Note: the PDK is modified. The flow below ran on ASAP7 with modified .lib files, in which the cells' delays, pin capacitances and power were randomly rescaled. The results are therefore not those of the original ASAP7. The other PDK files (.lef, .gds, wire RC) are unchanged.

==> config.mk <==
export PLATFORM = asap7
export DESIGN_NAME = tx_pause_sched
export DESIGN_NICKNAME = d
export VERILOG_FILES = /design/src/rtl/tx_pause_sched.sv
export SDC_FILE = /design/constraint.sdc
export NUM_CORES = 1
export LEC_CHECK = 0
export ABC_AREA = 1
export BUFFER_PORTS_ARGS = -buffer_cell BUFx2_ASAP7_75t_R
export CAP_MARGIN = 5
export CORE_MARGIN = 1
export CORE_UTILIZATION = 58
export CORNER = WC
export DETAILED_ROUTE_END_ITERATION = 10
export PLACE_DENSITY = 0.83
export SYNTH_ARGS = -nofsm -noshare
export SYNTH_HDL_FRONTEND = slang
export SYNTH_SLANG_ARGS = --single-unit
export WC_NLDM_LIB_FILES = /design/modified/asap7sc7p5t_AO_RVT_SS_nldm_211120.lib /design/modified/asap7sc7p5t_INVBUF_RVT_SS_nldm_220122.lib /design/modified/asap7sc7p5t_OA_RVT_SS_nldm_211120.lib /design/modified/asap7sc7p5t_SIMPLE_RVT_SS_nldm_211120.lib /design/modified/asap7sc7p5t_SEQ_RVT_SS_nldm_220123.lib
==> constraint.sdc <==
# times in ps, capacitances in fF
create_clock -name clk -period 760 [get_ports clk]
set_input_delay 152 -clock clk [delete_from_list [all_inputs] [get_ports clk]]
set_output_delay 152 -clock clk [all_outputs]
set_load 5 [all_outputs]
==> src/rtl/tx_pause_sched.sv <==
// Pause-frame scheduler for the 10G TX encapsulator: turns RX fill level versus watermarks into
// XOFF / XOFF-refresh / XON requests on the xreq/xon/xdone handshake, with handshake timeout.
module tx_pause_sched #(
  parameter int LVL_W       = 16,
  parameter int QUANTA_CLKS = 8,
  parameter int REFRESH_MRG = 4,
  parameter int HS_TIMEOUT  = 4096
) (
  input  logic             clk,
  input  logic             rst_,
  input  logic             pause_en,
  input  logic [LVL_W-1:0] rx_level,
  input  logic [LVL_W-1:0] hi_wm,
  input  logic [LVL_W-1:0] lo_wm,
  input  logic [31:0]      mac_pause_value,
  input  logic             xdone,
  output logic             xreq,
  output logic             xon,
  output logic             paused,
  output logic [15:0]      pframe_cnt,
  output logic             hs_err
);

  localparam int PS_W = (QUANTA_CLKS > 1) ? $clog2(QUANTA_CLKS) : 1;
  localparam int TO_W = (HS_TIMEOUT > 1) ? $clog2(HS_TIMEOUT) : 1;
  localparam logic [PS_W-1:0] PS_MAX = PS_W'(QUANTA_CLKS - 1);
  localparam logic [TO_W-1:0] TO_MAX = TO_W'(HS_TIMEOUT - 1);
  localparam logic [15:0]     MRG    = 16'(REFRESH_MRG);

  localparam logic [4:0] S_IDLE     = 5'b00001;
  localparam logic [4:0] S_XOFF_REQ = 5'b00010;
  localparam logic [4:0] S_PAUSED   = 5'b00100;
  localparam logic [4:0] S_REFR_REQ = 5'b01000;
  localparam logic [4:0] S_XON_REQ  = 5'b10000;

  logic [4:0]      state;
  logic [PS_W-1:0] presc;
  logic [15:0]     refresh;
  logic [TO_W-1:0] to_cnt;

  logic [15:0] pval;
  logic [15:0] refresh_load;
  logic        fc_en;
  logic        xoff_cond;
  logic        xon_cond;
  logic        done;
  logic        to_hit;
  logic        unused_bits;

  assign pval         = mac_pause_value[31:16];
  assign unused_bits  = &{1'b0, mac_pause_value[15:0]};
  // A zero pause value would make every XOFF a no-op, so it disables flow control outright.
  assign fc_en        = pause_en && (pval != 16'd0);
  assign xoff_cond    = fc_en && (rx_level >= hi_wm);
  assign xon_cond     = !fc_en || (rx_level < lo_wm);
  assign refresh_load = (pval > MRG) ? (pval - MRG) : 16'd1;
  assign done         = xreq && xdone;
  assign to_hit       = xreq && !xdone && (to_cnt == TO_MAX);

  // NOTE: all state below uses non-blocking assignments so every branch reads pre-edge values;
  // the async reset clears everything, including counters, so no output depends on power-up junk.
  always_ff @(posedge clk or negedge rst_) begin
    if (!rst_) begin
      state      <= S_IDLE;
      xreq       <= 1'b0;
      xon        <= 1'b0;
      paused     <= 1'b0;
      pframe_cnt <= 16'd0;
      hs_err     <= 1'b0;
      presc      <= '0;
      refresh    <= 16'd0;
      to_cnt     <= '0;
    end else begin
      if (!xreq || done || to_hit) to_cnt <= '0;
      else                         to_cnt <= to_cnt + 1'b1;

      if (done && (pframe_cnt != 16'hFFFF)) pframe_cnt <= pframe_cnt + 16'd1;
      if (to_hit) hs_err <= 1'b1;

      case (state)
        S_IDLE: begin
          if (xoff_cond) begin
            state <= S_XOFF_REQ;
            xreq  <= 1'b1;
            xon   <= 1'b1;
          end
        end
        S_XOFF_REQ: begin
          if (done) begin
            state   <= S_PAUSED;
            xreq    <= 1'b0;
            paused  <= 1'b1;
            refresh <= refresh_load;
            presc   <= PS_MAX;
          end else if (to_hit) begin
            state <= S_IDLE;
            xreq  <= 1'b0;
          end
        end
        S_PAUSED: begin
          // Drain/disable outranks refresh expiry in the same cycle.
          if (xon_cond) begin
            state <= S_XON_REQ;
            xreq  <= 1'b1;
            xon   <= 1'b0;
          end else if (refresh == 16'd0) begin
            state <= S_REFR_REQ;
            xreq  <= 1'b1;
            xon   <= 1'b1;
          end else if (presc == '0) begin
            presc   <= PS_MAX;
            refresh <= refresh - 16'd1;
          end else begin
            presc <= presc - 1'b1;
          end
        end
        S_REFR_REQ: begin
          if (done) begin
            state   <= S_PAUSED;
            xreq    <= 1'b0;
            refresh <= refresh_load;
            presc   <= PS_MAX;
          end else if (to_hit) begin
            // Back to PAUSED with an expired timer so the refresh is retried next cycle.
            state   <= S_PAUSED;
            xreq    <= 1'b0;
            refresh <= 16'd0;
          end
        end
        S_XON_REQ: begin
          // xreq low here means a timed-out XON waiting one idle cycle before re-requesting.
          if (done) begin
            state  <= S_IDLE;
            xreq   <= 1'b0;
            paused <= 1'b0;
          end else if (to_hit) begin
            xreq <= 1'b0;
          end else if (!xreq) begin
            xreq <= 1'b1;
          end
        end
        default: begin
          state <= S_IDLE;
          xreq  <= 1'b0;
        end
      endcase
    end
  end

endmodule

==> asap7_excerpts/config.mk <==
# Excerpt of asap7/config.mk
# The design's config.mk overrides what is set with ?=.
export DONT_USE_CELLS          = *x1p*_ASAP7* *xp*_ASAP7*
export DONT_USE_CELLS          += SDF* ICG*
export IO_PLACER_H             ?= M4
export IO_PLACER_V             ?= M5
export MIN_ROUTING_LAYER       ?= M2
export MIN_CLK_ROUTING_LAYER   ?= M4
export MAX_ROUTING_LAYER       ?= M7
==> asap7_excerpts/tech.lef <==
# Excerpt of asap7/lef/asap7_tech_1x_201209.lef
LAYER M2
  TYPE ROUTING ;
  DIRECTION HORIZONTAL ;
  WIDTH 0.018 ;
  PITCH 0.045 0.036 ;
END M2
LAYER M3
  TYPE ROUTING ;
  DIRECTION VERTICAL ;
  PITCH 0.036 ;
  WIDTH 0.018 ;
END M3
LAYER M4
  TYPE ROUTING ;
  DIRECTION HORIZONTAL ;
  PITCH 0.048 ;
  WIDTH 0.024 ;
END M4
LAYER M5
  TYPE ROUTING ;
  DIRECTION VERTICAL ;
  PITCH 0.048 ;
  WIDTH 0.024 ;
END M5
LAYER M6
  TYPE ROUTING ;
  DIRECTION HORIZONTAL ;
  PITCH 0.064 ;
  WIDTH 0.032 ;
END M6
LAYER M7
  TYPE ROUTING ;
  DIRECTION VERTICAL ;
  PITCH 0.064 ;
  WIDTH 0.032 ;
  TYPE ROUTING ;
  DIRECTION VERTICAL ;
END M7
# Excerpt of asap7/lef/asap7sc7p5t_28_R_1x_220121a.lef
SITE asap7sc7p5t
  CLASS CORE ;
  SIZE 0.054 BY 0.270 ;
END asap7sc7p5t
==> asap7_excerpts/setRC.tcl <==
# Excerpt of asap7/setRC.tcl
# Resistance in kohm and capacitance in fF, per um of wire. Final timing uses extracted values instead.
set_layer_rc -layer M2 -resistance 4.62311E-02 -capacitance 1.84542E-01
set_layer_rc -layer M3 -resistance 3.63251E-02 -capacitance 1.53955E-01
set_layer_rc -layer M4 -resistance 2.03083E-02 -capacitance 1.89434E-01
set_layer_rc -layer M5 -resistance 1.93005E-02 -capacitance 1.71593E-01
set_layer_rc -layer M6 -resistance 1.18619E-02 -capacitance 1.76146E-01
set_layer_rc -layer M7 -resistance 1.25311E-02 -capacitance 1.47030E-01
set_wire_rc -signal -resistance 3.23151E-02 -capacitance 1.73323E-01
set_wire_rc -clock -resistance 5.13971E-02 -capacitance 1.44549E-01
==> asap7_excerpts/modified/cells.lib <==
/* modified .lib: these are not the original PDK's values */
/* Excerpt of the modified library that the flow read. It holds, for a selection of cell families,
   the type with the most instances after synthesis (run 1). Some cells of the worst setup path
   after synthesis (run 1) are included. Some of that path's arcs have their delay table, with only
   the index points near the path's slews and loads. Further tables are examples, with their first
   few index points only. Units and nominal conditions, the same in each file, are given once.
   Everything else is left out. */
/* /design/modified/asap7sc7p5t_AO_RVT_SS_nldm_211120.lib (modified) */
library (asap7sc7p5t_AO_RVT_SS_nldm_211120) {
  delay_model : table_lookup;
  capacitive_load_unit (1,ff);
  leakage_power_unit : "1pW";
  time_unit : "1ps";
  voltage_unit : "1V";
  nom_voltage : 0.63;
  lu_table_template (delay_template_7x7_x1) {
    variable_1 : input_net_transition;
    variable_2 : total_output_net_capacitance;
  }
  cell (AO21x1_ASAP7_75t_R) {
    area : 0.08748;
    leakage_power () {
      value : 1723.22;
    }
    pin (Y) {
      direction : output;
      function : "(A1 * A2) + (B)";
    }
    pin (A1) {
      direction : input;
      capacitance : 0.4682;
    }
    pin (A2) {
      direction : input;
      capacitance : 0.480709;
    }
    pin (B) {
      direction : input;
      capacitance : 0.481518;
    }
  }
  cell (AOI21x1_ASAP7_75t_R) {
    area : 0.11664;
    pin (Y) {
      direction : output;
      function : "(!A1 * !B) + (!A2 * !B)";
      timing () {
        related_pin : "A1";
        timing_sense : negative_unate;
        timing_type : combinational;
        cell_rise (delay_template_7x7_x1) {
          index_1 ("20, 40, 80");
          index_2 ("2.88, 5.76, 11.52, 23.04");
          values ( \
            "33.2524, 52.28, 89.9441, 164.992", \
            "38.1477, 57.3013, 95.0343, 170.218", \
            "46.5836, 67.6389, 105.422, 180.469" \
          );
        }
      }
    }
    pin (A1) {
      direction : input;
      capacitance : 0.9368;
    }
    pin (A2) {
      direction : input;
      capacitance : 0.80567;
    }
    pin (B) {
      direction : input;
      capacitance : 0.970378;
    }
  }
}
/* /design/modified/asap7sc7p5t_INVBUF_RVT_SS_nldm_220122.lib (modified) */
library (asap7sc7p5t_INVBUF_RVT_SS_nldm_211120) {
  lu_table_template (delay_template_7x7_x1) {
    variable_1 : input_net_transition;
    variable_2 : total_output_net_capacitance;
  }
  cell (BUFx3_ASAP7_75t_R) {
    area : 0.08748;
    leakage_power () {
      value : 2036.77;
    }
    pin (Y) {
      direction : output;
      function : "A";
      timing () {
        related_pin : "A";
        timing_sense : positive_unate;
        timing_type : combinational;
        cell_rise (delay_template_7x7_x1) {
          index_1 ("5, 10");
          index_2 ("1.44, 2.88");
          values ( \
            "26.7993, 31.4803", \
            "28.9972, 33.6582" \
          );
        }
      }
    }
    pin (A) {
      direction : input;
      capacitance : 0.687617;
    }
  }
  cell (INVx1_ASAP7_75t_R) {
    area : 0.04374;
    leakage_power () {
      value : 721.301;
    }
    pin (Y) {
      direction : output;
      function : "!A";
    }
    pin (A) {
      direction : input;
      capacitance : 0.711882;
    }
  }
  cell (INVx3_ASAP7_75t_R) {
    area : 0.0729;
    pin (Y) {
      direction : output;
      function : "!A";
      timing () {
        related_pin : "A";
        timing_sense : negative_unate;
        timing_type : combinational;
        cell_fall (delay_template_7x7_x1) {
          index_1 ("80, 160");
          index_2 ("2.88, 5.76, 11.52");
          values ( \
            "34.4415, 47.1779, 65.4111", \
            "46.6761, 64.5155, 90.336" \
          );
        }
      }
    }
    pin (A) {
      direction : input;
      capacitance : 2.01987;
    }
  }
}
/* /design/modified/asap7sc7p5t_OA_RVT_SS_nldm_211120.lib (modified) */
library (asap7sc7p5t_OA_RVT_SS_nldm_211120) {
  lu_table_template (delay_template_7x7_x1) {
    variable_1 : input_net_transition;
    variable_2 : total_output_net_capacitance;
  }
  cell (OAI21x1_ASAP7_75t_R) {
    area : 0.11664;
    leakage_power () {
      value : 1584.64;
    }
    pin (Y) {
      direction : output;
      function : "(!A1 * !A2) + (!B)";
      timing () {
        related_pin : "A2";
        timing_sense : negative_unate;
        timing_type : combinational;
        cell_rise (delay_template_7x7_x1) {
          index_1 ("20, 40");
          index_2 ("1.44, 2.88, 5.76, 11.52");
          values ( \
            "27.7986, 38.6088, 60.2821, 103.348", \
            "33.3575, 44.6894, 66.2496, 109.342" \
          );
        }
      }
    }
    pin (A1) {
      direction : input;
      capacitance : 0.956263;
    }
    pin (A2) {
      direction : input;
      capacitance : 0.813161;
    }
    pin (B) {
      direction : input;
      capacitance : 1.08583;
    }
  }
}
/* /design/modified/asap7sc7p5t_SIMPLE_RVT_SS_nldm_211120.lib (modified) */
library (asap7sc7p5t_SIMPLE_RVT_SS_nldm_211120) {
  lu_table_template (delay_template_7x7_x1) {
    variable_1 : input_net_transition;
    variable_2 : total_output_net_capacitance;
  }
  power_lut_template (power_template_7x7_x1) {
    variable_1 : input_transition_time;
    variable_2 : total_output_net_capacitance;
  }
  cell (AND2x2_ASAP7_75t_R) {
    area : 0.08748;
    leakage_power () {
      value : 1377.66;
    }
    pin (Y) {
      direction : output;
      function : "(A * B)";
    }
    pin (A) {
      direction : input;
      capacitance : 0.53252;
    }
    pin (B) {
      direction : input;
      capacitance : 0.583562;
    }
  }
  cell (AND3x1_ASAP7_75t_R) {
    area : 0.08748;
    pin (Y) {
      direction : output;
      function : "(A * B * C)";
      timing () {
        related_pin : "B";
        timing_sense : positive_unate;
        timing_type : combinational;
        cell_rise (delay_template_7x7_x1) {
          index_1 ("40, 80");
          index_2 ("1.44, 2.88");
          values ( \
            "63.7363, 77.3536", \
            "74.2309, 88.1626" \
          );
        }
      }
    }
    pin (A) {
      direction : input;
      capacitance : 0.652915;
    }
    pin (B) {
      direction : input;
      capacitance : 0.608248;
    }
    pin (C) {
      direction : input;
      capacitance : 0.607308;
    }
  }
  cell (MAJx2_ASAP7_75t_R) {
    area : 0.13122;
    leakage_power () {
      value : 2125.61;
    }
    pin (Y) {
      direction : output;
      function : "(A * B) + (A * C) + (B * C)";
      timing () {
        related_pin : "A";
        timing_sense : positive_unate;
        timing_type : combinational;
        cell_rise (delay_template_7x7_x1) {
          index_1 ("5, 10, 20");
          index_2 ("1.44, 2.88, 5.76");
          values ( \
            "32.3442, 38.3515, 48.7544", \
            "33.9001, 39.8907, 50.3062", \
            "37.1611, 43.1386, 53.5343" \
          );
        }
      }
    }
    pin (A) {
      direction : input;
      capacitance : 0.500292;
    }
    pin (B) {
      direction : input;
      capacitance : 0.941607;
    }
    pin (C) {
      direction : input;
      capacitance : 0.794359;
    }
  }
  cell (NAND2x1_ASAP7_75t_R) {
    area : 0.08748;
    leakage_power () {
      value : 866.915;
    }
    pin (Y) {
      direction : output;
      function : "(!A) + (!B)";
      internal_power () {
        related_pin : "B";
        rise_power (power_template_7x7_x1) {
          index_1 ("5, 10");
          index_2 ("0.72, 1.44, 2.88");
          values ( \
            "0.216768, 0.223548, 0.22848", \
            "0.207865, 0.216355, 0.222235" \
          );
        }
      }
    }
    pin (A) {
      direction : input;
      capacitance : 0.869405;
    }
    pin (B) {
      direction : input;
      capacitance : 0.868977;
    }
  }
  cell (NAND2x2_ASAP7_75t_R) {
    area : 0.1458;
    pin (Y) {
      direction : output;
      function : "(!A) + (!B)";
      timing () {
        related_pin : "A";
        timing_sense : negative_unate;
        timing_type : combinational;
        cell_rise (delay_template_7x7_x1) {
          index_1 ("20, 40, 80");
          index_2 ("1.44, 2.88, 5.76");
          values ( \
            "19.5525, 24.1951, 33.3071", \
            "26.1034, 31.4565, 40.7752", \
            "35.0711, 42.4417, 54.4463" \
          );
        }
      }
    }
    pin (A) {
      direction : input;
      capacitance : 1.68375;
    }
    pin (B) {
      direction : input;
      capacitance : 1.79629;
    }
  }
  cell (NOR2x1_ASAP7_75t_R) {
    area : 0.08748;
    leakage_power () {
      value : 1582.46;
    }
    pin (Y) {
      direction : output;
      function : "(!A * !B)";
      timing () {
        related_pin : "A";
        timing_sense : negative_unate;
        timing_type : combinational;
        cell_fall (delay_template_7x7_x1) {
          index_1 ("40, 80");
          index_2 ("0.72, 1.44, 2.88, 5.76");
          values ( \
            "22.9489, 27.4946, 34.8814, 48.3688", \
            "31.6048, 37.7143, 47.7204, 63.5564" \
          );
        }
      }
    }
    pin (A) {
      direction : input;
      capacitance : 1.12825;
    }
    pin (B) {
      direction : input;
      capacitance : 1.14678;
    }
  }
  cell (OR3x1_ASAP7_75t_R) {
    area : 0.08748;
    leakage_power () {
      value : 1261.83;
    }
    pin (Y) {
      direction : output;
      function : "(A) + (B) + (C)";
      timing () {
        related_pin : "A";
        timing_sense : positive_unate;
        timing_type : combinational;
        cell_rise (delay_template_7x7_x1) {
          index_1 ("5, 10, 20");
          index_2 ("0.72, 1.44");
          values ( \
            "30.6088, 38.363", \
            "33.3836, 41.1761", \
            "38.9175, 46.6686" \
          );
        }
      }
    }
    pin (A) {
      direction : input;
      capacitance : 0.664507;
    }
    pin (B) {
      direction : input;
      capacitance : 0.618193;
    }
    pin (C) {
      direction : input;
      capacitance : 0.618823;
    }
  }
  cell (TIEHIx1_ASAP7_75t_R) {
    area : 0.04374;
    leakage_power () {
      value : 1.32037;
    }
    pin (H) {
      direction : output;
      function : "1";
    }
  }
  cell (XOR2x2_ASAP7_75t_R) {
    area : 0.16038;
    leakage_power () {
      value : 3225.7;
    }
    pin (Y) {
      direction : output;
      function : "(A * !B) + (!A * B)";
      timing () {
        related_pin : "A";
        timing_sense : positive_unate;
        timing_type : combinational;
        when : "!B";
        cell_rise (delay_template_7x7_x1) {
          index_1 ("5, 10");
          index_2 ("1.44, 2.88");
          values ( \
            "31.4247, 37.2331", \
            "32.8103, 38.6063" \
          );
        }
      }
      internal_power () {
        related_pin : "B";
        when : "!A";
        rise_power (power_template_7x7_x1) {
          index_1 ("5, 10");
          index_2 ("1.44, 2.88");
          values ( \
            "0.264548, 0.272639", \
            "0.262923, 0.270689" \
          );
        }
      }
    }
    pin (A) {
      direction : input;
      capacitance : 0.923508;
    }
    pin (B) {
      direction : input;
      capacitance : 0.98226;
    }
  }
}
/* /design/modified/asap7sc7p5t_SEQ_RVT_SS_nldm_220123.lib (modified) */
library (asap7sc7p5t_SEQ_RVT_SS_nldm_220123) {
  lu_table_template (delay_template_7x7) {
    variable_1 : input_net_transition;
    variable_2 : total_output_net_capacitance;
  }
  power_lut_template (passive_power_template_7x1) {
    variable_1 : input_transition_time;
  }
  cell (DFFASRHQNx1_ASAP7_75t_R) {
    area : 0.37908;
    leakage_power () {
      value : 5365.88;
    }
    pin (QN) {
      direction : output;
      function : "IQN";
      timing () {
        related_pin : "CLK";
        timing_sense : non_unate;
        timing_type : rising_edge;
        cell_rise (delay_template_7x7) {
          index_1 ("5, 10");
          index_2 ("0.72, 1.44, 2.88");
          values ( \
            "72.3947, 80.2002, 93.1434", \
            "74.163, 81.9827, 94.9221" \
          );
        }
      }
    }
    pin (CLK) {
      direction : input;
      capacitance : 0.499079;
      internal_power () {
        when : "(!D * !RESETN * !SETN * !QN)";
        rise_power (passive_power_template_7x1) {
          index_1 ("5, 10");
          values ( \
            "0.305666, 0.303402" \
          );
        }
      }
    }
    pin (D) {
      direction : input;
      capacitance : 0.606983;
    }
    pin (RESETN) {
      direction : input;
      capacitance : 0.809629;
    }
    pin (SETN) {
      direction : input;
      capacitance : 1.18037;
    }
    ff (IQN,IQNN) {
      clear : "!SETN";
      clocked_on : "CLK";
      next_state : "!D";
      preset : "!RESETN";
    }
  }
}
The following results are with the modified .lib, not the original.
* Cells and area after synthesis (run 1), for the excerpt's cell types
Instances and area:
- NAND2x1 | count 110, area of all instances 9.623 um^2
- INVx1 | count 102, area of all instances 4.461 um^2
- DFFASRHQNx1 | count 56, area of all instances 21.228 um^2
- NOR2x1 | count 45, area of all instances 3.937 um^2
- OAI21x1 | count 38, area of all instances 4.432 um^2
- NAND2x2 | count 34, area of all instances 4.957 um^2
- XOR2x2 | count 32, area of all instances 5.132 um^2
- AO21x1 | count 27, area of all instances 2.362 um^2
- AOI21x1 | count 26, area of all instances 3.033 um^2
- AND2x2 | count 12, area of all instances 1.050 um^2
- AND3x1 | count 8, area of all instances 0.700 um^2
- MAJx2 | count 6, area of all instances 0.787 um^2
- OR3x1 | count 5, area of all instances 0.437 um^2
- BUFx3 | count 2, area of all instances 0.175 um^2
- INVx3 | count 2, area of all instances 0.146 um^2
- TIEHIx1 | count 1, area of all instances 0.044 um^2
- other types (20) | count 86, area of all instances 12.335 um^2
- all cells | count 592, area of all instances 74.839 um^2

* Worst setup path after synthesis (run 1), arc by arc
No wires, ideal clock.
Start of the path: path type input to register, arrival at the input port 152.0 ps
Arc by arc:
- INVx1 | pins A->Y, edges fall->rise, input transition 0.0 ps, fanout 3, output load 2.24 fF, cell delay 23.5 ps, output arrival 175.5 ps
- AND3x1 | pins B->Y, edges rise->rise, input transition 46.2 ps, fanout 4, output load 2.83 fF, cell delay 78.6 ps, output arrival 254.1 ps
- NAND3x1 | pins A->Y, edges rise->fall, input transition 65.2 ps, fanout 2, output load 1.40 fF, cell delay 25.4 ps, output arrival 279.5 ps
- OAI21x1 | pins A2->Y, edges fall->rise, input transition 31.2 ps, fanout 3, output load 3.14 fF, cell delay 44.0 ps, output arrival 323.4 ps
- NOR2x1 | pins A->Y, edges rise->fall, input transition 67.7 ps, fanout 2, output load 2.08 fF, cell delay 38.7 ps, output arrival 362.1 ps
- AOI21x1 | pins A1->Y, edges fall->rise, input transition 39.5 ps, fanout 4, output load 6.09 fF, cell delay 59.3 ps, output arrival 421.4 ps
- INVx3 | pins A->Y, edges rise->fall, input transition 101.6 ps, fanout 9, output load 5.49 fF, cell delay 50.5 ps, output arrival 471.9 ps
- NAND2x2 | pins B->Y, edges fall->rise, input transition 54.6 ps, fanout 8, output load 6.95 fF, cell delay 46.9 ps, output arrival 518.8 ps
- NAND2x1 | pins B->Y, edges rise->fall, input transition 71.2 ps, fanout 1, output load 1.63 fF, cell delay 28.4 ps, output arrival 547.2 ps
- NAND2x2 | pins A->Y, edges fall->rise, input transition 32.6 ps, fanout 1, output load 0.61 fF, cell delay 20.7 ps, output arrival 568.0 ps
At the end point: arrival time 568.0 ps, required time 725.5 ps, setup slack 157.5 ps

The following results are with the modified .lib, not the original.
==> run_results.csv, run 1 <==
group,metric,value,unit
sta,fmax,1472,MHz
cts,cts_setup_buffers,0,
outcome,status,"completed",
hold_path,min_path_type,"in2async",
drt,detailedRoute.firstPassIterationCount,4,
worst_setup_path,cp_data_arrival_time,770,ps
cts,htreeDepth,2,
placed_design,place_congestion,0.5607,
synthesis,yosys.area.top_type,"DFFASRHQNx1",
drt,routed_wl,1.216,mm
power,p_leak,778.9,nW
layout,stdcell_area,86.84,um^2
power,p_sw,0.1632,mW
synthesis,yosysUniqueCellTypes,36,
synthesis,synth_area_per_cell,0.1264,um^2
power,power_density,4853,mW/mm^2
synthesis,ys_ff_latch,56,
sta,tns,0,ps
floorplan,die_x,13.36,um
global_route,grt.total_usage,8.755,%
drt,drc,0,
global_route,grt_pass1_vias,5102,
sta,setup_slack,80.47,ps
cts,cts_tree,"built",
cts,numCtsBuffers,5,
floorplan,rows,41,
power,power.share.combinational,54.3,%
synthesis,ys_top_cells_by_area,"DFFASRHQNx1, NAND2x1, XOR2x2",
sta,clock_skew,10.51,ps
placed_design,io_buffers,87,
synthesis,synth.most_common_cell,"NAND2x1",
synthesis,synth-main-ff-cell,"DFFASRHQNx1",
power,intPower,0.2574,mW
global_route,grt_max_degree,30,
sta,finalSetupViolCount,0,
drt,wl_m3,614,um
placed_design,hpwl,1.037,mm
layout,layout-drive-gt1-share,31.58,%
cts,root_buffer,"BUFx4",
worst_setup_path,start_kind,"register",
drt,m4_length,104,um
sta,rsz0062_at_grt,"no",
worst_setup_path,worstPathRequired,851,ps
layout,fin_util,69.51,%
global_route,grt_pass1_wl,2.126,mm
worst_setup_path,endpoint_kind,"register",
drt,antenna_left,0,
synthesis,seq_area_frac_synth,28.37,%
cts,cts.path.max_buffers,2,
floorplan,ios,104,
power,p_sw_share,38.72,%
cts,clk_pin_slew,68,ps
floorplan,die_y,13.36,um
layout,area_growth,16.03,%
synthesis,synth.cell_area,74.84,um^2
placed_design,dp_cells,815,
cts,numClockSinks,56,
worst_setup_path,path_max_fanout,16,
layout,layout.cells.non_filler,823,
job,drv_cap,0,
floorplan,initial_core_util,59.90,%
placed_design,postPlaceCellArea,85.64,um^2
sta,finalMaxSlewViolations,0,
placed_design,pre_cts_slack,59.70,ps
sta,fin_crit_sh,89.41,%
sta,hold_viol_final,0,
drt,num_vias,5123,
power,clock_power_share,10.6,%
power,peakVddDrop,4.548,mV
drt,vias_per_cell,6.225,
sta,timing.hold.ws,60.05,ps
synthesis,synth_cells,592,
drt,wl_m2,439,um
global_route,overflow,0,
sta,tightest_slew,227.7,ps
worst_setup_path,worstSetupPathType,"reg2reg",
drt,drt_iter0_markers,61,
synthesis,synth_warnings,1,
cts,cts.hold.buffers_added,0,
sta,slew_headroom,28.83,%
power,pwr-share-seq,35.1,%
layout,nNetsFinal,824,
floorplan,core-area,124.9,um^2
drt,wl_per_cell,1.478,um
layout,n_antenna_cell,0,
floorplan,fp.dieArea,178.5,um^2
synthesis,yosys.area.top_type_share,28.37,%
cts,clk_latency,117,ps
synthesis,async_flop_share,100.0,%
power,p_total,0.4214,mW
synthesis,synth_common_cells,"NAND2x1, INVx1, DFFASRHQNx1",
cts,cts_resized,0,
sta,final.min_clock_period,679.5,ps
[logic make-up (layout without fill, tap and decap cells)]
group	after synthesis	count (layout)	share of synthesized area, %
flops	56	56	28.37
xor+xnor	43	43	9.215
buf+inv	117	211	7.676
simple gates	254	254	36.78
other cells	1	56	0.05845
compound gates	115	115	16.85
fa+ha+maj	6	6	1.052
[sequential cells by signal, indices dropped and copies added (netlist names)]
name	count
xon	1
to_cnt	12
paused	1
state	5
pframe_cnt	16
hs_err	1
refresh	16
xreq	1
presc	3
[path summary, 6_finish.rpt]
path,start,end,slack [ps],depth (start not counted)
max,refresh[0],refresh[3],80,11
min,rst_,refresh[8],60,1
max reg2reg,refresh[0],refresh[3],80,11
min reg2reg,hs_err,hs_err,80,1
max in group asynchronous,rst_,pframe_cnt[14],500,2
min in group clk,hs_err,hs_err,80,1
[placed cells by master, fill, tap and decap left out, types with 6 or more instances in the layout]
master,count
OAI21x1,38
INVx1,102
AOI21x1,26
XOR2x2,32
INVx2,7
OA21x2,14
AO21x1,27
AND4x1,6
MAJx2,6
DFFASRHQNx1,56
XNOR2x2,11
AND3x1,8
NAND3x1,12
TIEHIx1,56
NOR2x1,45
NAND2x1,110
AND2x2,12
BUFx2,90
NAND2x2,34
[critical path: stages, from the launching register on]
cell and delay [ps]:
DFFASRHQNx1 127, NAND2x2 41, NOR2x2 34, NAND3x2 38, NOR3x1 44, NAND3x1 42
NOR2x1 44, NAND3x1 53, AOI21x1 56, NOR2x2 112, NAND2x1 32, NAND2x1 23
[area by class of cell]
cell class	instances	area (um^2)
Tap cell	82	2.391
Multi-Input combinational cell	418	47.82
Fill cell	636	38.10
Inverter	111	5.016
Sequential cell	56	21.23
Clock inverter	2	0.4228
Tie cell	56	2.449
Timing Repair Buffer	92	6.736
Clock buffer	6	0.7727
[metal layers]
| layer | share of wire (%) | track usage, % |
|---|---|---|
| M7 | 0 | 0 |
| M6 | 0 | 0 |
| M4 | 8.6 | 2.596 |
| M3 | 50 | 18.64 |
| M5 | 4.8 | 3.061 |
| M2 | 36 | 18.44 |
[power by group through the flow]
stage / registers, mW / clock network (mW) / logic, mW
final: 0.148 / 0.0446 / 0.229
after global routing: 0.150 / 0.0470 / 0.238
after CTS: 0.148 / 0.0451 / 0.229
after detailed placement: 0.151 / 0 / 0.229
after global placement: 0.150 / 0 / 0.226
after floorplan: 0.148 / 0 / 0.203
Note: power is estimated with default switching activity, not from simulation.
==> run 2: changes to the inputs <==
CORE_ASPECT_RATIO = 1.4   (was not set)
CORE_UTILIZATION = 52   (was 58)
PLACE_DENSITY = 0.79   (was 0.83)
clock period = 560 ps   (was 760 ps; I/O delays follow)
The following results are with the modified .lib, not the original.
==> run 2 against run 1 <==
  * The flow now finishes with violations (negative setup slack)
  * Utilization is 1.6 points lower
  * Die area is 10% higher
  * Final area is 11% higher
  * Sequential share of layout area is 2.4 points lower
  * Clock-buffer cell count is 1 higher
  * Wire length is 15% higher
  * Worst setup slack worse by 95 ps
  * Maximum frequency is 18% higher
  * Combinational power is 58% higher
  * Critical endpoint is now refresh[9]
==> run_results.csv, run 2 (synthesized netlist as in run 1, its figures left out) <==
group,metric,value,unit
power,peakVddDrop,3.354,mV
layout,final_common_cell,"BUFx2",
cts,cts.path.max_buffers,2,
worst_setup_path,slowest_delay,143,ps
job,drv_cap,0,
power,power_density,6376,mW/mm^2
layout,layout_common_cells,"BUFx2, NAND2x1, INVx1",
hold_path,min_path_type,"in2async",
outcome,failed_checks,"negative setup slack",
drt,drc,0,
drt,drt_iter0_markers,34,
sta,final.min_clock_period,574.6,ps
sta,timing.hold.ws,23.38,ps
sta,setup_slack,-14.59,ps
worst_setup_path,reg2reg_slack,-15,ps
layout,layout.cells.non_filler,954,
floorplan,rows,52,
layout,nFillCells,701,
worst_setup_path,path_buf_inv,1,
sta,slew_headroom,44.60,%
placed_design,dp_cells,922,
global_route,grt.total_usage,8.693,%
cts,root_buffer,"BUFx4",
sta,finalSetupViolCount,16,
power,p_total,0.6138,mW
sta,clock_skew,9.706,ps
worst_setup_path,cp_slowest_cell,"OR4x2",
global_route,grt_pass1_vias,5632,
global_route,grt_max_degree,29,
power,p_leak,920.4,nW
worst_setup_path,start_kind,"register",
placed_design,place_congestion,0.5420,
cts,cts_tree,"built",
placed_design,pre_cts_slack,-33.96,ps
worst_setup_path,path_max_fanout,8,
cts,htreeDepth,2,
floorplan,die_x,12.14,um
floorplan,ios,104,
sta,fmax,1740,MHz
worst_setup_path,cp_data_arrival_time,663,ps
layout,biggestRegsByFlops,"pframe_cnt: 16 flops, refresh: 16 flops, to_cnt: 12 flops",
global_route,grt_pass1_wl,2.338,mm
worst_setup_path,path_cells,"NAND2x1, OR4x2, AO21x1, NAND3x1, AOI21x1, BUFx6f, NAND2x2, NAND2x1, NAND2x2",
floorplan,initial_core_util,52.79,%
placed_design,io_buffers,87,
worst_setup_path,worstSetupPathType,"reg2reg",
drt,vias_per_cell,5.801,
worst_setup_path,cpLargestDelayFamily,"simple AND/OR/NAND/NOR gates",
layout,fin_util,67.90,%
cts,numCtsBuffers,5,
drt,detailedRoute.firstPassIterationCount,4,
worst_setup_path,rr_endpoint,"refresh[9]",
worst_setup_path,ff2ff_path_depth,9,
global_route,overflow,0,
floorplan,die_y,16.20,um
layout,n_antenna_cell,0,
drt,antenna_left,0,
drt,num_vias,5534,
cts,clk_latency,113,ps
layout,layout-drive-gt1-share,40.82,%
worst_setup_path,endpoint_kind,"register",
sta,tightest_slew,177.3,ps
worst_setup_path,worstPathRequired,648,ps
layout,nNetsFinal,933,
worst_setup_path,worstReg2RegStart,"state[1]",
outcome,status,"complete, but fails checks",
cts,clk_pin_slew,61,ps
sta,fin_crit_sh,102.6,%
sta,rsz0062_at_grt,"yes",
floorplan,fp.dieArea,196.6,um^2
placed_design,hpwl,1.188,mm
sta,finalMaxSlewViolations,0,
cts,numClockSinks,56,
sta,hold_viol_final,0,
cts,cts.hold.buffers_added,0,
layout,area_growth,28.64,%
drt,wl_per_cell,1.461,um
drt,routed_wl,1.394,mm
floorplan,core-area,141.8,um^2
-- run 2: cell count changes in the layout (fill, tap and decap cells not counted), sizes merged --
cell / previous run / this run
CKINVDC: 1 / 0
BUF: 98 / 208
-- run 2: timing repair --
action / CTS / global route
cloned: 1 / 0
gates resized for setup: 10 / 6
pin swaps: 4 / 11
endpoints found under the setup margin: 31 / 32
setup buffers: 8 / 15
-- run 2: worst max-delay path by stage --
stage               cells past startpoint     endpoint  slack, ps        start
floorplan                              12  refresh[10]        -37   refresh[0]
finish                                  9   refresh[9]        -15     state[1]
global placement                       14   refresh[7]        -29  rx_level[7]
global route                            9   refresh[9]        -32     state[1]
detailed placement                     14  refresh[13]        -34  rx_level[7]
CTS                                     9   refresh[9]        -13     state[1]
-- run 2: stage by stage --
stage	instance area, um^2	TNS [ps]
final	96.27	-167.7
after CTS	95.06	-104.9
after detailed placement	93.09	-765.6
after global placement	93.09	-488.4
after floorplan	77.43	-592.2
after global routing	96.27	-466.0
-- run 2: area by class of cell --
class | count | area (um^2) | area share, %
multi-input combinational | 418 | 47.95 | 49.81
sequential | 56 | 21.23 | 22.05
timing repair buffer | 201 | 15.59 | 16.19
inverter | 111 | 5.088 | 5.285
tap | 104 | 3.033 | 3.150
tie | 56 | 2.449 | 2.544
clock buffer | 7 | 0.8602 | 0.8935
clock inverter | 1 | 0.07290 | 0.07572
-- run 2: worst reg2reg max path, stage delays in order (launching register included) --
cell,delay [ps]
DFFASRHQNx1,107
NAND2x1,26
OR4x2,143
AO21x1,57
NAND3x1,28
AOI21x1,32
BUFx6f,53
NAND2x2,50
NAND2x1,33
NAND2x2,23
-- run 2: power by group --
group          total (mW)  switching [mW]  internal (mW)
clock              0.0563          0.0320         0.0243
sequential          0.197          0.0279          0.169
combinational       0.361           0.172          0.188
-- run 2: routing by layer --
layer  vias up  global-route usage [%]  wire [um]
M1        2293                       -          -
M4          32                   2.420        101
M2        2994                   15.52        438
M5           0                   1.836         34
M3         215                   21.67        819
M7           -                       0          0
M6           0                       0          0
==> run 3: changes to the inputs <==
clock period = 516 ps   (was 560 ps; I/O delays follow)
The following results are with the modified .lib, not the original.
==> run 3 against run 2 <==
  * The flow still finishes with violations (negative setup slack)
  * Flip-flop and latch count did not move
  * Global-route usage rose by 0.45 points
  * Sequential power grew 8%
  * Register-to-register slack got worse by 38 ps
  * Final cell count up 1.9%
==> run_results.csv, run 3 (synthesized netlist as in run 1, its figures left out) <==
group,metric,value,unit
worst_setup_path,ff2ff_path_depth,9,
layout,nFillCells,714,
cts,clk_latency,113,ps
sta,final.min_clock_period,568.7,ps
global_route,use_m2,15.92,%
layout,n_antenna_cell,0,
sta,tightest_slew,187.4,ps
cts,cts.path.max_buffers,2,
worst_setup_path,slowest_delay,142,ps
worst_setup_path,worstSetupPathType,"reg2reg",
power,p_sw,0.2541,mW
worst_setup_path,worstReg2RegStart,"state[1]",
layout,layout.cells.non_filler,972,
sta,setup_slack,-52.70,ps
global_route,overflow,0,
drt,num_vias,5450,
floorplan,fp.dieArea,196.6,um^2
layout,layout_common_cells,"BUFx2, NAND2x1, INVx1",
sta,clock_skew,8.761,ps
layout,area_growth,31.46,%
sta,finalMaxSlewViolations,0,
drt,drc,0,
drt,drt_iter0_markers,52,
power,p_sw_share,37.58,%
sta,finalSetupViolCount,35,
sta,hold_viol_final,0,
worst_setup_path,start_kind,"register",
worst_setup_path,cp_data_arrival_time,658,ps
global_route,grt.total_usage,9.146,%
power,pwr-share-seq,31.4,%
cts,root_buffer,"BUFx4",
power,clock_power_share,9.1,%
layout,biggestRegsByFlops,"pframe_cnt: 16 flops, refresh: 16 flops, to_cnt: 12 flops",
worst_setup_path,cp_slowest_cell,"OR4x2",
placed_design,hpwl,1.242,mm
placed_design,dp_cells,950,
drt,routed_wl,1.401,mm
cts,htreeDepth,2,
global_route,use_m4,2.460,%
global_route,grt_max_degree,29,
power,peakVddDrop,3.605,mV
sta,fmax,1758,MHz
sta,fin_crit_sh,110.2,%
drt,detailedRoute.firstPassIterationCount,4,
floorplan,core-area,141.8,um^2
floorplan,initial_core_util,52.79,%
sta,tns,-1186,ps
floorplan,ios,104,
power,power.share.combinational,59.5,%
sta,slew_headroom,41.43,%
placed_design,io_buffers,87,
layout,layout-drive-gt1-share,42.86,%
power,power_density,6873,mW/mm^2
worst_setup_path,path_cells,"NAND2x1, OR4x2, AO21x1, NAND3x1, AOI21x1, BUFx3, NAND2x2, NAND2x1, NAND2x2",
job,drv_cap,0,
cts,clk_pin_slew,61,ps
global_route,grt-busiest-layer,"M3",
power,intPower,0.4211,mW
worst_setup_path,worstPathRequired,605,ps
sta,rsz0062_at_grt,"yes",
layout,final_common_cell,"BUFx2",
worst_setup_path,path_max_fanout,8,
floorplan,rows,52,
drt,antenna_left,0,
global_route,grt_pass1_wl,2.436,mm
global_route,m3_usage,22.98,%
worst_setup_path,rr_endpoint,"refresh[8]",
drt,vias_per_cell,5.607,
cts,cts.hold.buffers_added,0,
outcome,status,"complete, but fails checks",
floorplan,die_y,16.20,um
worst_setup_path,reg2reg_slack,-53,ps
floorplan,die_x,12.14,um
worst_setup_path,endpoint_kind,"register",
outcome,failed_checks,"negative setup slack",
global_route,grt_pass1_vias,5851,
cts,numClockSinks,56,
cts,numCtsBuffers,5,
placed_design,place_congestion,0.5502,
power,p_leak,958.2,nW
cts,cts_tree,"built",
drt,wl_per_cell,1.441,um
hold_path,min_path_type,"in2async",
layout,nNetsFinal,951,
[run 3: worst max-delay path: cells and delay by family, from the launching register on]
kind                   cells  cell delay [ps]
AND/OR/NAND/NOR            6              294
flip-flops                 1              108
AO/OA/AOI/OAI              2               88
buffers and inverters      1               52
[run 3: repair_timing]
action,in CTS,in global routing
gates resized for setup,22,7
endpoints found under the hold margin,0,0
setup buffers,7,7
pin swaps,14,7
endpoints found under the setup margin,41,42
[run 3: how the worst max path moves through the flow]
stage                     start     endpoint  slack [ps]  depth (start not counted)
floorplan            refresh[0]  refresh[10]         -79                         12
finish                 state[1]   refresh[8]         -53                          9
global placement    rx_level[7]   refresh[5]         -60                         14
CTS                    state[1]   refresh[8]         -49                          9
global route           state[1]   refresh[3]         -67                         10
detailed placement  rx_level[7]   refresh[6]         -72                         14
[run 3: power groups by stage]
stage,sequential [mW],combinational [mW],clock [mW]
final,0.213,0.402,0.0613
after global placement,0.216,0.383,0
after floorplan,0.218,0.301,0
after detailed placement,0.217,0.389,0
after CTS,0.213,0.400,0.0615
after global routing,0.215,0.419,0.0647
[run 3: cell type report]
type	instances	area, um^2	area share (%)
multi-input cells	418	48.27	49.07
flip-flops and latches	56	21.23	21.58
repair buffers	219	17.31	17.59
inverters	111	5.161	5.246
well taps	104	3.033	3.082
tie cells	56	2.449	2.490
clock buffers	7	0.8602	0.8743
clock inverters	1	0.07290	0.07410
[run 3: layer usage]
layer  routed length, um  vias to the layer above
M5                    41                        0
M7                     0                        -
M2                   418                     2875
M4                    98                       37
M3                   842                      209
M1                     -                     2329
M6                     0                        0
[run 3: metrics by stage]
step	hold slack [ps]	utilization [%]	power, mW	area (um^2)	setup slack (ps)
after floorplan	62.07	-	0.5196	77.49	-79.40
after global placement	79.75	67.22	0.5989	95.29	-59.53
after detailed placement	80.58	67.22	0.6059	95.29	-72.01
after CTS	14.42	68.86	0.6738	97.63	-49.13
after global routing	10.64	69.40	0.6987	98.39	-66.92
final	11.85	69.40	0.6762	98.39	-52.70
